`config.mk`:
```
export PLATFORM = asap7
export DESIGN_NAME = mem_access
export DESIGN_NICKNAME = d
export VERILOG_FILES = /design/src/rtl/mem_access_pkg.sv /design/src/rtl/mem_access_load_align.sv /design/src/rtl/mem_access.sv
export SDC_FILE = /design/constraint.sdc
export NUM_CORES = 1
export LEC_CHECK = 0
export BUFFER_PORTS_ARGS = -buffer_cell BUFx3_ASAP7_75t_R
export CAP_MARGIN = 10
export CORE_MARGIN = 1
export CORE_UTILIZATION = 30
export CORNER = BC
export CTS_CLUSTER_SIZE = 12
export DETAILED_ROUTE_END_ITERATION = 8
export PLACE_DENSITY_LB_ADDON = 0.1
export SLEW_MARGIN = 10
export SYNTH_ARGS = -nofsm -noshare
export SYNTH_HDL_FRONTEND = slang
export SYNTH_HIERARCHICAL = 1
export SYNTH_MINIMUM_KEEP_SIZE = 0
export SYNTH_SLANG_ARGS = --single-unit
```
`constraint.sdc`:
```
# times in ps, capacitances in fF
create_clock -name clk -period 280 [get_ports clk]
set_input_delay 84 -clock clk [delete_from_list [all_inputs] [get_ports clk]]
set_output_delay 84 -clock clk [all_outputs]
set_load 5 [all_outputs]
```
`src/rtl/mem_access_pkg.sv`:
```
// ---------------------------------------------------------------------------
// mem_access_pkg
//   Shared constants for the MEM stage: reset / write-enable polarities,
//   RISC-V load/store funct3 encodings, FSM state encoding, the writeback
//   record, and the store-side lane helpers (byte enables, data replication,
//   alignment check).
// ---------------------------------------------------------------------------
package mem_access_pkg;

    // Polarities
    localparam logic RstEnable   = 1'b1;
    localparam logic WriteEnable = 1'b1;

    // Load/store width encodings (funct3)
    localparam logic [2:0] F3_B  = 3'b000;
    localparam logic [2:0] F3_H  = 3'b001;
    localparam logic [2:0] F3_W  = 3'b010;
    localparam logic [2:0] F3_BU = 3'b100;
    localparam logic [2:0] F3_HU = 3'b101;

    // Stage FSM
    localparam logic [0:0] ST_RUN  = 1'b0;
    localparam logic [0:0] ST_TRAP = 1'b1;

    // Registered MEM/WB result
    typedef struct packed {
        logic        valid;
        logic [4:0]  rd;
        logic        we;
        logic [31:0] data;
    } wb_t;

    // Unsupported encodings are reported as misaligned so they trap the
    // same way instead of silently doing something odd.
    function automatic logic is_misaligned(input logic [2:0] funct3,
                                           input logic [1:0] lo);
        logic bad;
        case (funct3)
            F3_B, F3_BU: bad = 1'b0;
            F3_H, F3_HU: bad = lo[0];
            F3_W:        bad = (lo != 2'b00);
            default:     bad = 1'b1;
        endcase
        return bad;
    endfunction

    // Byte lane enables for an access of the given width at address lo.
    function automatic logic [3:0] store_sel(input logic [2:0] funct3,
                                             input logic [1:0] lo);
        logic [3:0] sel;
        case (funct3)
            F3_B, F3_BU: sel = 4'b0001 << lo;
            F3_H, F3_HU: sel = 4'b0011 << lo;
            F3_W:        sel = 4'b1111;
            default:     sel = 4'b0000;
        endcase
        return sel;
    endfunction

    // Right-aligned store data spread across lanes; the RAM picks the
    // correct copy through the byte enables, so no shift is needed.
    function automatic logic [31:0] store_data(input logic [2:0]  funct3,
                                               input logic [31:0] wdata);
        logic [31:0] d;
        case (funct3)
            F3_B, F3_BU: d = {4{wdata[7:0]}};
            F3_H, F3_HU: d = {2{wdata[15:0]}};
            default:     d = wdata;
        endcase
        return d;
    endfunction

endpackage

```
`src/rtl/mem_access_load_align.sv`:
```
// ---------------------------------------------------------------------------
// load_align
//   Purely combinational load lane extraction and sign/zero extension.
//   Ports:
//     word   in  32  raw RAM read word
//     lane   in  2   byte address bits [1:0]
//     funct3 in  3   load width/sign encoding
//     data   out 32  extended, right-aligned load result
// ---------------------------------------------------------------------------
module load_align
    import mem_access_pkg::*;
(
    input  logic [31:0] word,
    input  logic [1:0]  lane,
    input  logic [2:0]  funct3,
    output logic [31:0] data
);

    logic [31:0] shifted;
    logic [7:0]  byte_v;
    logic [15:0] half_v;

    always_comb begin
        // Bring the addressed lane down to bit 0; halfword alignment is
        // already guaranteed for H/HU so lane[0] is 0 there.
        shifted = word >> {lane, 3'b000};
        byte_v  = shifted[7:0];
        half_v  = shifted[15:0];
        case (funct3)
            F3_B:    data = {{24{byte_v[7]}}, byte_v};
            F3_BU:   data = {24'h0, byte_v};
            F3_H:    data = {{16{half_v[15]}}, half_v};
            F3_HU:   data = {16'h0, half_v};
            default: data = word;
        endcase
    end

endmodule

```
`src/rtl/mem_access.sv`:
```
// ---------------------------------------------------------------------------
// mem_access
//   Single-issue MEM pipeline stage. Accepts one EX/MEM request per cycle,
//   drives a combinational-read / synchronous-write data RAM, and registers
//   the writeback result one cycle later behind a valid/ready handshake.
//   Misaligned or unsupported accesses raise a sticky trap that blocks the
//   stage until flush_i.
//   Ports:
//     clk, rst                    clock, synchronous active-high reset
//     ex_valid_i / ex_ready_o     EX/MEM handshake
//     ex_mem_en_i, ex_mem_wr_i    memory op / store select
//     ex_funct3_i                 access width and sign
//     ex_addr_i, ex_wdata_i       byte address (or ALU result), store data
//     ex_rd_i, ex_rd_we_i         destination register and enable
//     flush_i                     kill in-flight request and pending result
//     ram_we_o, ram_sel_o         RAM write enable and byte lanes
//     ram_addr_o, ram_data_o      RAM byte address and lane-aligned data
//     ram_data_i                  RAM read word (combinational)
//     wb_valid_o / wb_ready_i     MEM/WB handshake
//     wb_rd_o, wb_we_o, wb_data_o writeback payload
//     exc_o, exc_addr_o           misaligned trap flag and faulting address
// ---------------------------------------------------------------------------
module mem_access
    import mem_access_pkg::*;
#(
    parameter int DataMemNumLog2 = 10
) (
    input  logic                      clk,
    input  logic                      rst,

    input  logic                      ex_valid_i,
    output logic                      ex_ready_o,
    input  logic                      ex_mem_en_i,
    input  logic                      ex_mem_wr_i,
    input  logic [2:0]                ex_funct3_i,
    input  logic [31:0]               ex_addr_i,
    input  logic [31:0]               ex_wdata_i,
    input  logic [4:0]                ex_rd_i,
    input  logic                      ex_rd_we_i,
    input  logic                      flush_i,

    output logic                      ram_we_o,
    output logic [3:0]                ram_sel_o,
    output logic [DataMemNumLog2+1:0] ram_addr_o,
    output logic [31:0]               ram_data_o,
    input  logic [31:0]               ram_data_i,

    output logic                      wb_valid_o,
    input  logic                      wb_ready_i,
    output logic [4:0]                wb_rd_o,
    output logic                      wb_we_o,
    output logic [31:0]               wb_data_o,

    output logic                      exc_o,
    output logic [31:0]               exc_addr_o
);

    logic [0:0]  state;
    wb_t         wb_q;
    wb_t         wb_d;
    logic        accept;
    logic        misaligned;
    logic        good_mem;
    logic [31:0] load_data;

    // ------------------------------------------------------------------
    // Handshake
    // ------------------------------------------------------------------
    // Reset is folded in so a request held across reset is never taken.
    assign ex_ready_o = (rst != RstEnable) && (state == ST_RUN)
                        && (!wb_q.valid || wb_ready_i);
    assign accept     = ex_valid_i && ex_ready_o && !flush_i;

    // Alignment only matters for real memory ops; ALU pass-through is free.
    assign misaligned = ex_mem_en_i && is_misaligned(ex_funct3_i, ex_addr_i[1:0]);
    assign good_mem   = accept && ex_mem_en_i && !misaligned;

    // ------------------------------------------------------------------
    // RAM side (combinational in the accept cycle)
    // ------------------------------------------------------------------
    assign ram_addr_o = ex_addr_i[DataMemNumLog2+1:0];
    assign ram_we_o   = (good_mem && ex_mem_wr_i) ? WriteEnable : ~WriteEnable;
    assign ram_sel_o  = good_mem ? store_sel(ex_funct3_i, ex_addr_i[1:0]) : 4'b0000;
    assign ram_data_o = store_data(ex_funct3_i, ex_wdata_i);

    load_align u_load_align (
        .word   (ram_data_i),
        .lane   (ex_addr_i[1:0]),
        .funct3 (ex_funct3_i),
        .data   (load_data)
    );

    // ------------------------------------------------------------------
    // Next writeback payload
    // ------------------------------------------------------------------
    always_comb begin
        wb_d       = '0;
        wb_d.valid = 1'b1;
        wb_d.rd    = ex_rd_i;
        if (!ex_mem_en_i) begin
            wb_d.we   = ex_rd_we_i;
            wb_d.data = ex_addr_i;
        end else if (ex_mem_wr_i) begin
            // Stores complete through MEM/WB but never write the regfile.
            wb_d.we   = 1'b0;
            wb_d.data = 32'h0;
        end else begin
            wb_d.we   = ex_rd_we_i;
            wb_d.data = load_data;
        end
    end

    // ------------------------------------------------------------------
    // MEM/WB register
    // ------------------------------------------------------------------
    always_ff @(posedge clk) begin
        if (rst == RstEnable) begin
            wb_q <= '0;
        end else if (flush_i) begin
            wb_q.valid <= 1'b0;
        end else if (accept) begin
            // Accept implies any older result was just handed off, so a
            // trapping request simply leaves the slot empty.
            if (misaligned) begin
                wb_q.valid <= 1'b0;
            end else begin
                wb_q <= wb_d;
            end
        end else if (wb_ready_i) begin
            wb_q.valid <= 1'b0;
        end
    end

    assign wb_valid_o = wb_q.valid;
    assign wb_rd_o    = wb_q.rd;
    assign wb_we_o    = wb_q.we;
    assign wb_data_o  = wb_q.data;

    // ------------------------------------------------------------------
    // Trap FSM
    // ------------------------------------------------------------------
    always_ff @(posedge clk) begin
        if (rst == RstEnable) begin
            state      <= ST_RUN;
            exc_o      <= 1'b0;
            exc_addr_o <= 32'h0;
        end else begin
            case (state)
                ST_RUN: begin
                    if (accept && misaligned) begin
                        state      <= ST_TRAP;
                        exc_o      <= 1'b1;
                        exc_addr_o <= ex_addr_i;
                    end
                end
                ST_TRAP: begin
                    // Faulting address is left in place for the handler.
                    if (flush_i) begin
                        state <= ST_RUN;
                        exc_o <= 1'b0;
                    end
                end
                default: begin
                    state <= ST_RUN;
                    exc_o <= 1'b0;
                end
            endcase
        end
    end

endmodule

```
# Word-level counts from Yosys, hierarchy flattened
# Index checks and enable logic that the tools add are counted.
[totals] wordCells=59 reg_bits=73
[classes] n_shift=3 bitwise=4 eq_ne=6 reduce_logical=22 n_mux=17
[ops] operator="32-bit case mux with 4 select lines" count=1
[ops] operator="33-bit 2-to-1 mux" count=2
[ops] operator="32-bit case mux with 2 select lines" count=1
[ops] operator="32-bit by 5-bit >> shifter with 16-bit output" count=1
[ops] operator="4-bit case mux with 3 select lines" count=1
[ops] operator="1-bit logical AND" count=9
[ops] operator="1-bit 2-to-1 mux" count=8
[ops] operator="3-bit == test (second input constant)" count=2
[ops] operator="2-bit OR reduction" count=3
[ops] operator="4-bit 2-to-1 mux" count=1
[ops] operator="1-bit NOT" count=4
[ops] operator="1-bit case mux with 2 select lines" count=2
[ops] operator="2-bit AND reduction" count=2
[ops] operator="2-bit nonzero test" count=2
[ops] operator="1-bit by 2-bit << shifter with 4-bit output (first input constant)" count=1
[ops] operator="2-bit by 2-bit << shifter with 4-bit output (first input constant)" count=1
[ops] operator="3-bit by 1-bit == test with 1-bit output (second input constant)" count=1
[ops] operator="3-bit by 2-bit == test with 1-bit output (second input constant)" count=1
[ops] operator="1-bit zero test" count=3
[ops] operator="3-bit zero test" count=1
[ops] operator="1-bit case mux with 3 select lines" count=1
[ops] operator="3-bit AND reduction" count=1
[ops] operator="2-bit by 1-bit != test with 1-bit output (second input constant)" count=1
[ops] operator="2-bit != test (second input constant)" count=1
[ops] operator="1-bit logical OR" count=1

# Depth between registers and ports, before layout
# Gate-level depths: netlist of the first run.
[logic_depth] ltp_word=9 mapped_depth=9

# By module
# Netlist of the first run, hierarchy kept.
[modules_own_cells] module="mem_access" n_inst=1 seq_area_each_um2=21.287 cells_each=490 area_each_um2=61.032
[modules_own_cells] module="load_align" n_inst=1 seq_area_each_um2=0.000 cells_each=98 area_each_um2=12.378

# Worst setup path before layout of the first run
# Ideal clock, no wire load.
[synth_timing] path_kind="input port to output port" start="in ex_addr_i[1]" end="out ram_sel_o[0]" n_path_buf=3 arrival_time_ps=225.1 stages=7 slack_ps=-29.1 path_cell_list="BUFx6f -> OR4x1 -> AND3x2 -> BUFx12f -> BUFx12f -> OR3x2 -> AOI21x1"
[synth_between] elab_chain_cells=6 elab_cells_between_ends=9
[synth_rtl] element="from (decl)" line="mem_access.sv:36" text="input logic [31:0] ex_addr_i,"
[synth_rtl] element="2-bit nonzero test" line="mem_access_pkg.sv:41" text="F3_W: bad = (lo != 2'b00);"
[synth_rtl] element="1-bit case mux with 3 select lines" line="mem_access_pkg.sv:38" text="case (funct3)"
[synth_rtl] element="1-bit logical AND" line="mem_access.sv:75" text="assign misaligned = ex_mem_en_i && is_misaligned(ex_funct3_i, ex_addr_i[1:0]);"
[synth_rtl] element="1-bit zero test" line="mem_access.sv:76" text="assign good_mem = accept && ex_mem_en_i && !misaligned;"
[synth_rtl] element="1-bit logical AND" line="mem_access.sv:76"
[synth_rtl] element="4-bit 2-to-1 mux *" line="mem_access.sv:83" text="assign ram_sel_o = good_mem ? store_sel(ex_funct3_i, ex_addr_i[1:0]) : 4'b0000;"
[synth_rtl] element="to (decl)" line="mem_access.sv:43" text="output logic [3:0] ram_sel_o,"
# Mark *: on every way between the ends. The rest lies on a longest branch, timed or not.

# Worst setup path after layout of the first run
[layout_timing] start="in ex_funct3_i[0]" end="out ram_sel_o[0]"
[layout_between] elab_chain_cells=7 elab_cells_between_ends=13
[layout_rtl] element="from (decl)" line="mem_access.sv:35" text="input logic [2:0] ex_funct3_i,"
[layout_rtl] element="3-bit by 1-bit == test with 1-bit output, or another cell as far along" line="mem_access_pkg.sv:38, mem_access_pkg.sv:51"
[layout_rtl] element="2-bit OR reduction" line="mem_access_pkg.sv:38, mem_access_pkg.sv:51"
[layout_rtl] element="1-bit case mux with 3 select lines" line="mem_access_pkg.sv:38"
[layout_rtl] element="1-bit logical AND" line="mem_access.sv:75"
[layout_rtl] element="1-bit zero test" line="mem_access.sv:76"
[layout_rtl] element="1-bit logical AND" line="mem_access.sv:76"
[layout_rtl] element="4-bit 2-to-1 mux *" line="mem_access.sv:83"
# Marked as above.

==> results.txt, run 1 <==
----------------------------------------------------
[Placement]
  I/O Buffers ... 233
  Routability Congestion ... 0.553
  Placement Setup Slack ... -10.6 ps
  Placed wire-length estimate after detailed placement ... 1830 µm

[Drt]
  Post-route ant nets ... 0
  Vias ... 6576
  Final wirelength ... 2310 µm
  Initial drt markers ... 108
  Iteration count of the initial detailed-routing pass ... 4
  Vias per Instance ... 7.18
  DR WL/cell ... 2.52 µm
  Drc violations ... 0

[Timing]
  RSZ-0062 raised after global routing ... true
  Max Slew Vio Count ... 0
  Final worst setup slack ... -6.31 ps
  Worst-margin pin slew ... 136 ps
  Time the worst path needs with I/O delays and setup ... 286 ps
  Setup-violating endpoint count in the final report ... 5
  Number of failing hold endpoints at the final stage ... 0
  Max_slew headroom ... 57.4%
  Portion of the clock cycle consumed by the worst path in the final layout ... 102%
  Peak Freq ... 3490 MHz
  Setup Skew ... 3.13 ps

[Setup path]
  Register-to-Register Path Depth ... 5
  Slowest cell on the critical path ... OR3x2
  Logic depth of the worst path, buffers included ... 6
  Largest delay share family, worst path ... simple AND/OR/NAND/NOR gates
  CP startpoint kind ... primary input
  Type of the worst setup path ... primary input to primary output
  Data required time of the critical path ... 196 ps
  Register-to-register setup slack ... 73 ps
  Largest incremental delay on the critical path ... 32 ps
  Critical-path maximum fanout ... 4
  Endpoint class of the critical path ... primary output
  Crit path buffers/inverters ... 2
  Cell Chain, Critical Path ... BUFx6f, OR4x1, AND3x2, OR3x2, AOI21x1, BUFx3
  Data arrival, critical path ... 202 ps

[Yosys]
  Yosys warning total ... 33
  Async set-reset flop share out of synthesis ... 0%
  Seq/Total Area, Yosys ... 29.0%
  Post-synthesis area per instance ... 0.125 µm²
  Number of storage elements in the synthesis netlist ... 73
  Most common flop cell mapped by yosys ... DFFHQNx1
  Synthesized net count ... 700
  Number of different library cells in the post-synthesis netlist ... 37
  Gate count after technology mapping ... 588
  Area of the mapped netlist ... 73.4 µm²

[Clocking]
  Insertion delay of the later-clocked pin in the worst-skew pair ... 48 ps
  Clk sinks ... 73
  Clock tree root buffer cell ... BUFx4
  Clock tree from TritonCTS ... built
  Number of buffers created by CTS ... 9
  Number of levels in the clock H-tree ... 3
  CTS max path bufs ... 2
  CTS clock-pin slew for the worst setup and hold paths ... 19 ps
  Post-CTS Hold Fix Bufs ... 0

[Run status]
  Failing checks ... negative setup slack
  Status ... complete, but fails checks

[Worst hold path]
  Path type of the worst min-delay path ... flop to flop
  Number of cells traversed by the worst hold path ... 2

[Global route]
  Global-route wire length before repair ... 3350 µm
  Overflow left after global routing ... 0
  Largest net degree at the start of global routing ... 61
  Global Route Usage Sum ... 8.73%
  Number of global-route vias before repair ... 6386

[Floorplanning]
  Die Wd ... 17.6 µm
  Die Outline Area ... 311 µm²
  Starting Density ... 30.6%
  Num rows ... 57
  Core Box Area ... 240 µm²
  Die boundary height ... 17.6 µm
  I/O Pins ... 234

[Layout]
  Area of combinational cells with multiple inputs ... 41.8 µm²
  Leading cell types in the layout, fill and taps excluded ... 263 x BUFx3, 83 x INVx1, 78 x AO21x1
  Leading cell type in the layout, fill and taps excluded ... BUFx3
  Total Nets Final ... 910
  Antenna diode count ... 0
  Flip-flop and latch area ... 21.3 µm²
  Fill cell count ... 1242
  Fraction of final layout cells sized beyond drive strength 1 ... 56.7%
  Layout overhead on the synthesized area ... 32.7%

[Pwr]
  Leakage power ... 63.0 nW
  P per Cell Area ... 12100 mW/mm²
  IR drop worst, VDD ... 4.08 mV
  Sum of internal, switching and leakage power ... 1.17 mW

[Job]
  Reported max-cap violation count ... 0

----------------------------------------------------
kinds of logic after synthesis:
| logic type | share of synthesized area [%] |
|---|---|
| AO/OA/AOI/OAI | 46.8 |
| AND/OR/NAND/NOR | 9.95 |
| flip-flops | 29.0 |
| buffers and inverters | 14.3 |
tightest hold or removal path: cells and delay by family (launching register included):
kind	cells	cell delay [ps]
DFF	1	39
AOI/OAI and AO/OA	2	20
timing repair:
action	in CTS	in global routing
setup buffers	4	1
resized for setup	13	4
endpoints found under the setup margin	14	15
pin swaps	4	3
synth_stat cells, types with 4 or more instances:
master,number,share of area [%]
AOI22x1,31,6.2
AO221x2,17,3.7
AO22x1,16,2.9
DFFHQNx1,73,29
OA21x2,41,5.7
OA211x2,38,6.0
BUFx6f,6,1.2
NOR2x1,4,0.48
AO221x1,6,1.2
AOI21x1,6,0.95
AO21x1,78,9.3
BUFx3,7,0.83
AO31x2,7,2.2
AND3x1,4,0.48
AOI211x1,31,7.4
BUFx2,55,5.5
AND2x2,45,5.4
BUFx4f,6,0.95
OR3x1,11,1.3
INVx1,83,4.9
per-layer routing:
layer  wire, µm  vias to the layer above  global-route usage [%]
M1            -                     2502                       -
M2          857                     3452                    18.6
M3         1020                      476                    16.3
M4          292                      146                    4.94
M5          140                        0                    3.19
M6            0                        0                       0
M7            0                        -                       0
registers in the layout (all words and copies together) (netlist names):
register / count
wb_data_o: 32
exc_o: 1
state: 1
wb_rd_o: 5
wb_valid_o: 1
wb_we_o: 1
exc_addr_o: 32
through the flow:
step,util (%),hold slack [ps],instance area (µm²),setup TNS (ps),instances
detailed placement,39.1,46.2,93.9,-78.1,896
CTS,40.5,46.4,97.2,-16.0,915
finish,40.6,46.4,97.4,-22.9,916
global placement,39.1,45.6,93.9,-53.4,896
global route,40.6,48.4,97.4,-36.0,916
floorplan,-,44.2,73.6,-122,588
area by class of cell:
type	count	area share [%]
repair buffers	275	25.5
clock buffers	14	2.32
clock inverters	1	0.105
multi-input cells	354	43.0
inverters	85	3.85
well taps	114	3.41
flip-flops and latches	73	21.9
where the power goes:
group / internal (mW) / switching [mW] / leakage [nW]
sequential: 0.412 / 0.00650 / 12.0
clock: 0.215 / 0.156 / 2.08
combinational: 0.186 / 0.198 / 48.9
total: 0.814 / 0.361 / 63.0
path summary, 6_finish.rpt:
path | endpoint | startpoint
worst max-delay path | ram_sel_o[0] | ex_funct3_i[0]
worst min-delay path | exc_o | exc_o
worst max register to register | wb_data_o[10] | wb_valid_o
worst min register to register | exc_o | exc_o
No activity file was read; power rests on OpenSTA's default activity.
==> inputs of run 2 (changes only) <==
Settings changed: CORE_UTILIZATION 30 to 45.
==> results.txt, run 2 (synthesis gave the netlist of run 1 again) <==
----------------------------------------------------
[Pwr]
  Power dissipated by switching net loads ... 0.367 mW
  P per Cell Area ... 11600 mW/mm²
  Clock group share of total power ... 27.9%
  Fraction of power spent switching nets ... 33.3%
  Leakage power ... 61.3 nW
  IR drop worst, VDD ... 3.63 mV
  Combinational share of power ... 34.1%
  Internal power consumption ... 0.734 mW
  Fraction of power consumed by sequential logic ... 38.0%

[Layout]
  Fraction of final layout cells sized beyond drive strength 1 ... 56.1%
  Antenna diode count ... 0
  Leading cell type in the layout, fill and taps excluded ... BUFx3
  Leading cell types in the layout, fill and taps excluded ... 256 x BUFx3, 82 x INVx1, 78 x AO21x1
  Layout overhead on the synthesized area ... 29.7%
  Total Nets Final ... 900
  Count of non-filler cells in the finished layout ... 887
  Post-route design area ... 95.2 µm²

[Timing]
  Peak Freq ... 3460 MHz
  Setup Skew ... 2.47 ps
  Max_slew headroom ... 30.3%
  Worst-margin pin slew ... 223 ps
  Final worst setup slack ... -9.10 ps
  Portion of the clock cycle consumed by the worst path in the final layout ... 103%
  Max Slew Vio Count ... 0
  RSZ-0062 raised after global routing ... true
  TNS Setup ... -196 ps
  Time the worst path needs with I/O delays and setup ... 289 ps
  Tightest hold margin ... 46.7 ps
  Number of failing hold endpoints at the final stage ... 0
  Setup-violating endpoint count in the final report ... 30

[Job]
  Reported max-cap violation count ... 0

[Setup path]
  CP startpoint kind ... primary input
  Data required time of the critical path ... 196 ps
  Critical-path maximum fanout ... 4
  Reg2reg start ... wb_valid_o
  Endpoint class of the critical path ... primary output
  Crit path buffers/inverters ... 2
  Slowest cell on the critical path ... OR4x1
  Timing startpoint of the critical path ... ex_addr_i[1]
  Data arrival, critical path ... 205 ps
  Largest delay share family, worst path ... simple AND/OR/NAND/NOR gates
  Type of the worst setup path ... primary input to primary output
  Largest incremental delay on the critical path ... 31 ps
  Cell Chain, Critical Path ... BUFx6f, OR4x1, AND3x2, OR3x2, AOI21x1, BUFx3

[Drt]
  DR WL/cell ... 2.33 µm
  Wire length on M4 ... 268 µm
  M2 layer wirelength in the final routing ... 718 µm
  Vias per Instance ... 7.28
  Initial drt markers ... 187
  Final wirelength ... 2060 µm
  Vias ... 6455
  Post-route ant nets ... 0
  Iteration count of the initial detailed-routing pass ... 4
  Wire length on M3 ... 914 µm
  Drc violations ... 0

[Placement]
  Placed wire-length estimate after detailed placement ... 1620 µm
  Placement Setup Slack ... -22.6 ps
  I/O Buffers ... 233
  Routability Congestion ... 0.578
  Cell count after placement ... 870
  Post-detailed-placement cell area ... 92.7 µm²

[Clocking]
  Number of levels in the clock H-tree ... 3
  Insertion delay of the later-clocked pin in the worst-skew pair ... 48 ps
  Number of buffers created by CTS ... 9
  Clk sinks ... 73
  Post-CTS Hold Fix Bufs ... 0
  CTS clock-pin slew for the worst setup and hold paths ... 19 ps
  Clock tree root buffer cell ... BUFx4
  CTS max path bufs ... 2
  Clock tree from TritonCTS ... built

[Worst hold path]
  Path type of the worst min-delay path ... flop to flop
  Worst hold start ... exc_o

[Global route]
  Number of global-route vias before repair ... 6279
  Global Route Usage Sum ... 11.3%
  Global-route wire length before repair ... 3110 µm
  Largest net degree at the start of global routing ... 73
  Overflow left after global routing ... 0

[Floorplanning]
  I/O Pins ... 234
  Num rows ... 47
  Starting Density ... 45.4%
  Die Outline Area ... 218 µm²
  Die boundary height ... 14.8 µm
  Core Box Area ... 162 µm²
  Die Wd ... 14.8 µm

[Run status]
  Failing checks ... negative setup slack
  Status ... complete, but fails checks

----------------------------------------------------
-- run 2: changes by cell type in the layout (fill, tap and decap cells not counted), sizes merged --
cell / delta
BUF: -14
INV: +5
-- run 2: final cells by class --
type | count | area [µm²]
Clock buffer | 10 | 1.36
Tap cell | 94 | 2.74
Timing Repair Buffer | 265 | 23.7
Fill cell | 913 | 66.5
Clock inverter | 6 | 0.583
Inverter | 85 | 3.76
Sequential cell | 73 | 21.3
Multi-Input combinational cell | 354 | 41.8
-- run 2: power by group through the flow --
stage,sequential (mW),clock (mW),combinational [mW]
after CTS,0.419,0.309,0.376
after detailed placement,0.434,0,0.374
after global placement,0.434,0,0.371
final,0.418,0.307,0.376
after floorplan,0.433,0,0.259
after global routing,0.419,0.320,0.390
-- run 2: routing by layer --
metal	GRT usage (%)	share of wire [%]	vias to the layer above
M1	-	-	2483
M2	23.8	35	3304
M3	21.1	44	507
M4	5.98	13	161
M5	5.02	7.9	0
M6	0	0	0
M7	0	0	-
-- run 2: path summary, 6_finish.rpt --
kind / end / slack, ps / cells after the start
worst min register to register: exc_o / 47 / 2
worst max-delay path: ram_sel_o[0] / -9 / 6
worst max register to register: exc_addr_o[10] / 76 / 6
worst min-delay path: exc_o / 47 / 2
-- run 2: worst min-delay path: stages, from the launching register on --
cell and delay [ps]:
DFFHQNx1 40, AO21x1 13, AOI21x1 7
-- run 2: through the flow --
| step | power [mW] | util [%] |
|---|---|---|
| 6_report | 1.10 | 58.9 |
| 3_5_place_dp | 0.808 | 57.3 |
| 4_1_cts | 1.10 | 58.8 |
| 5_1_grt | 1.13 | 58.9 |
| 2_1_floorplan | 0.692 | - |
| 3_3_place_gp | 0.805 | 57.3 |
-- run 2: repair_timing --
item | 4_1_cts | 5_1_grt
setup buffers | 1 | 0
pin swaps | 6 | 2
endpoints found under the setup margin | 5 | 18
hold endpoints to repair | 0 | 0
resized for setup | 11 | 4
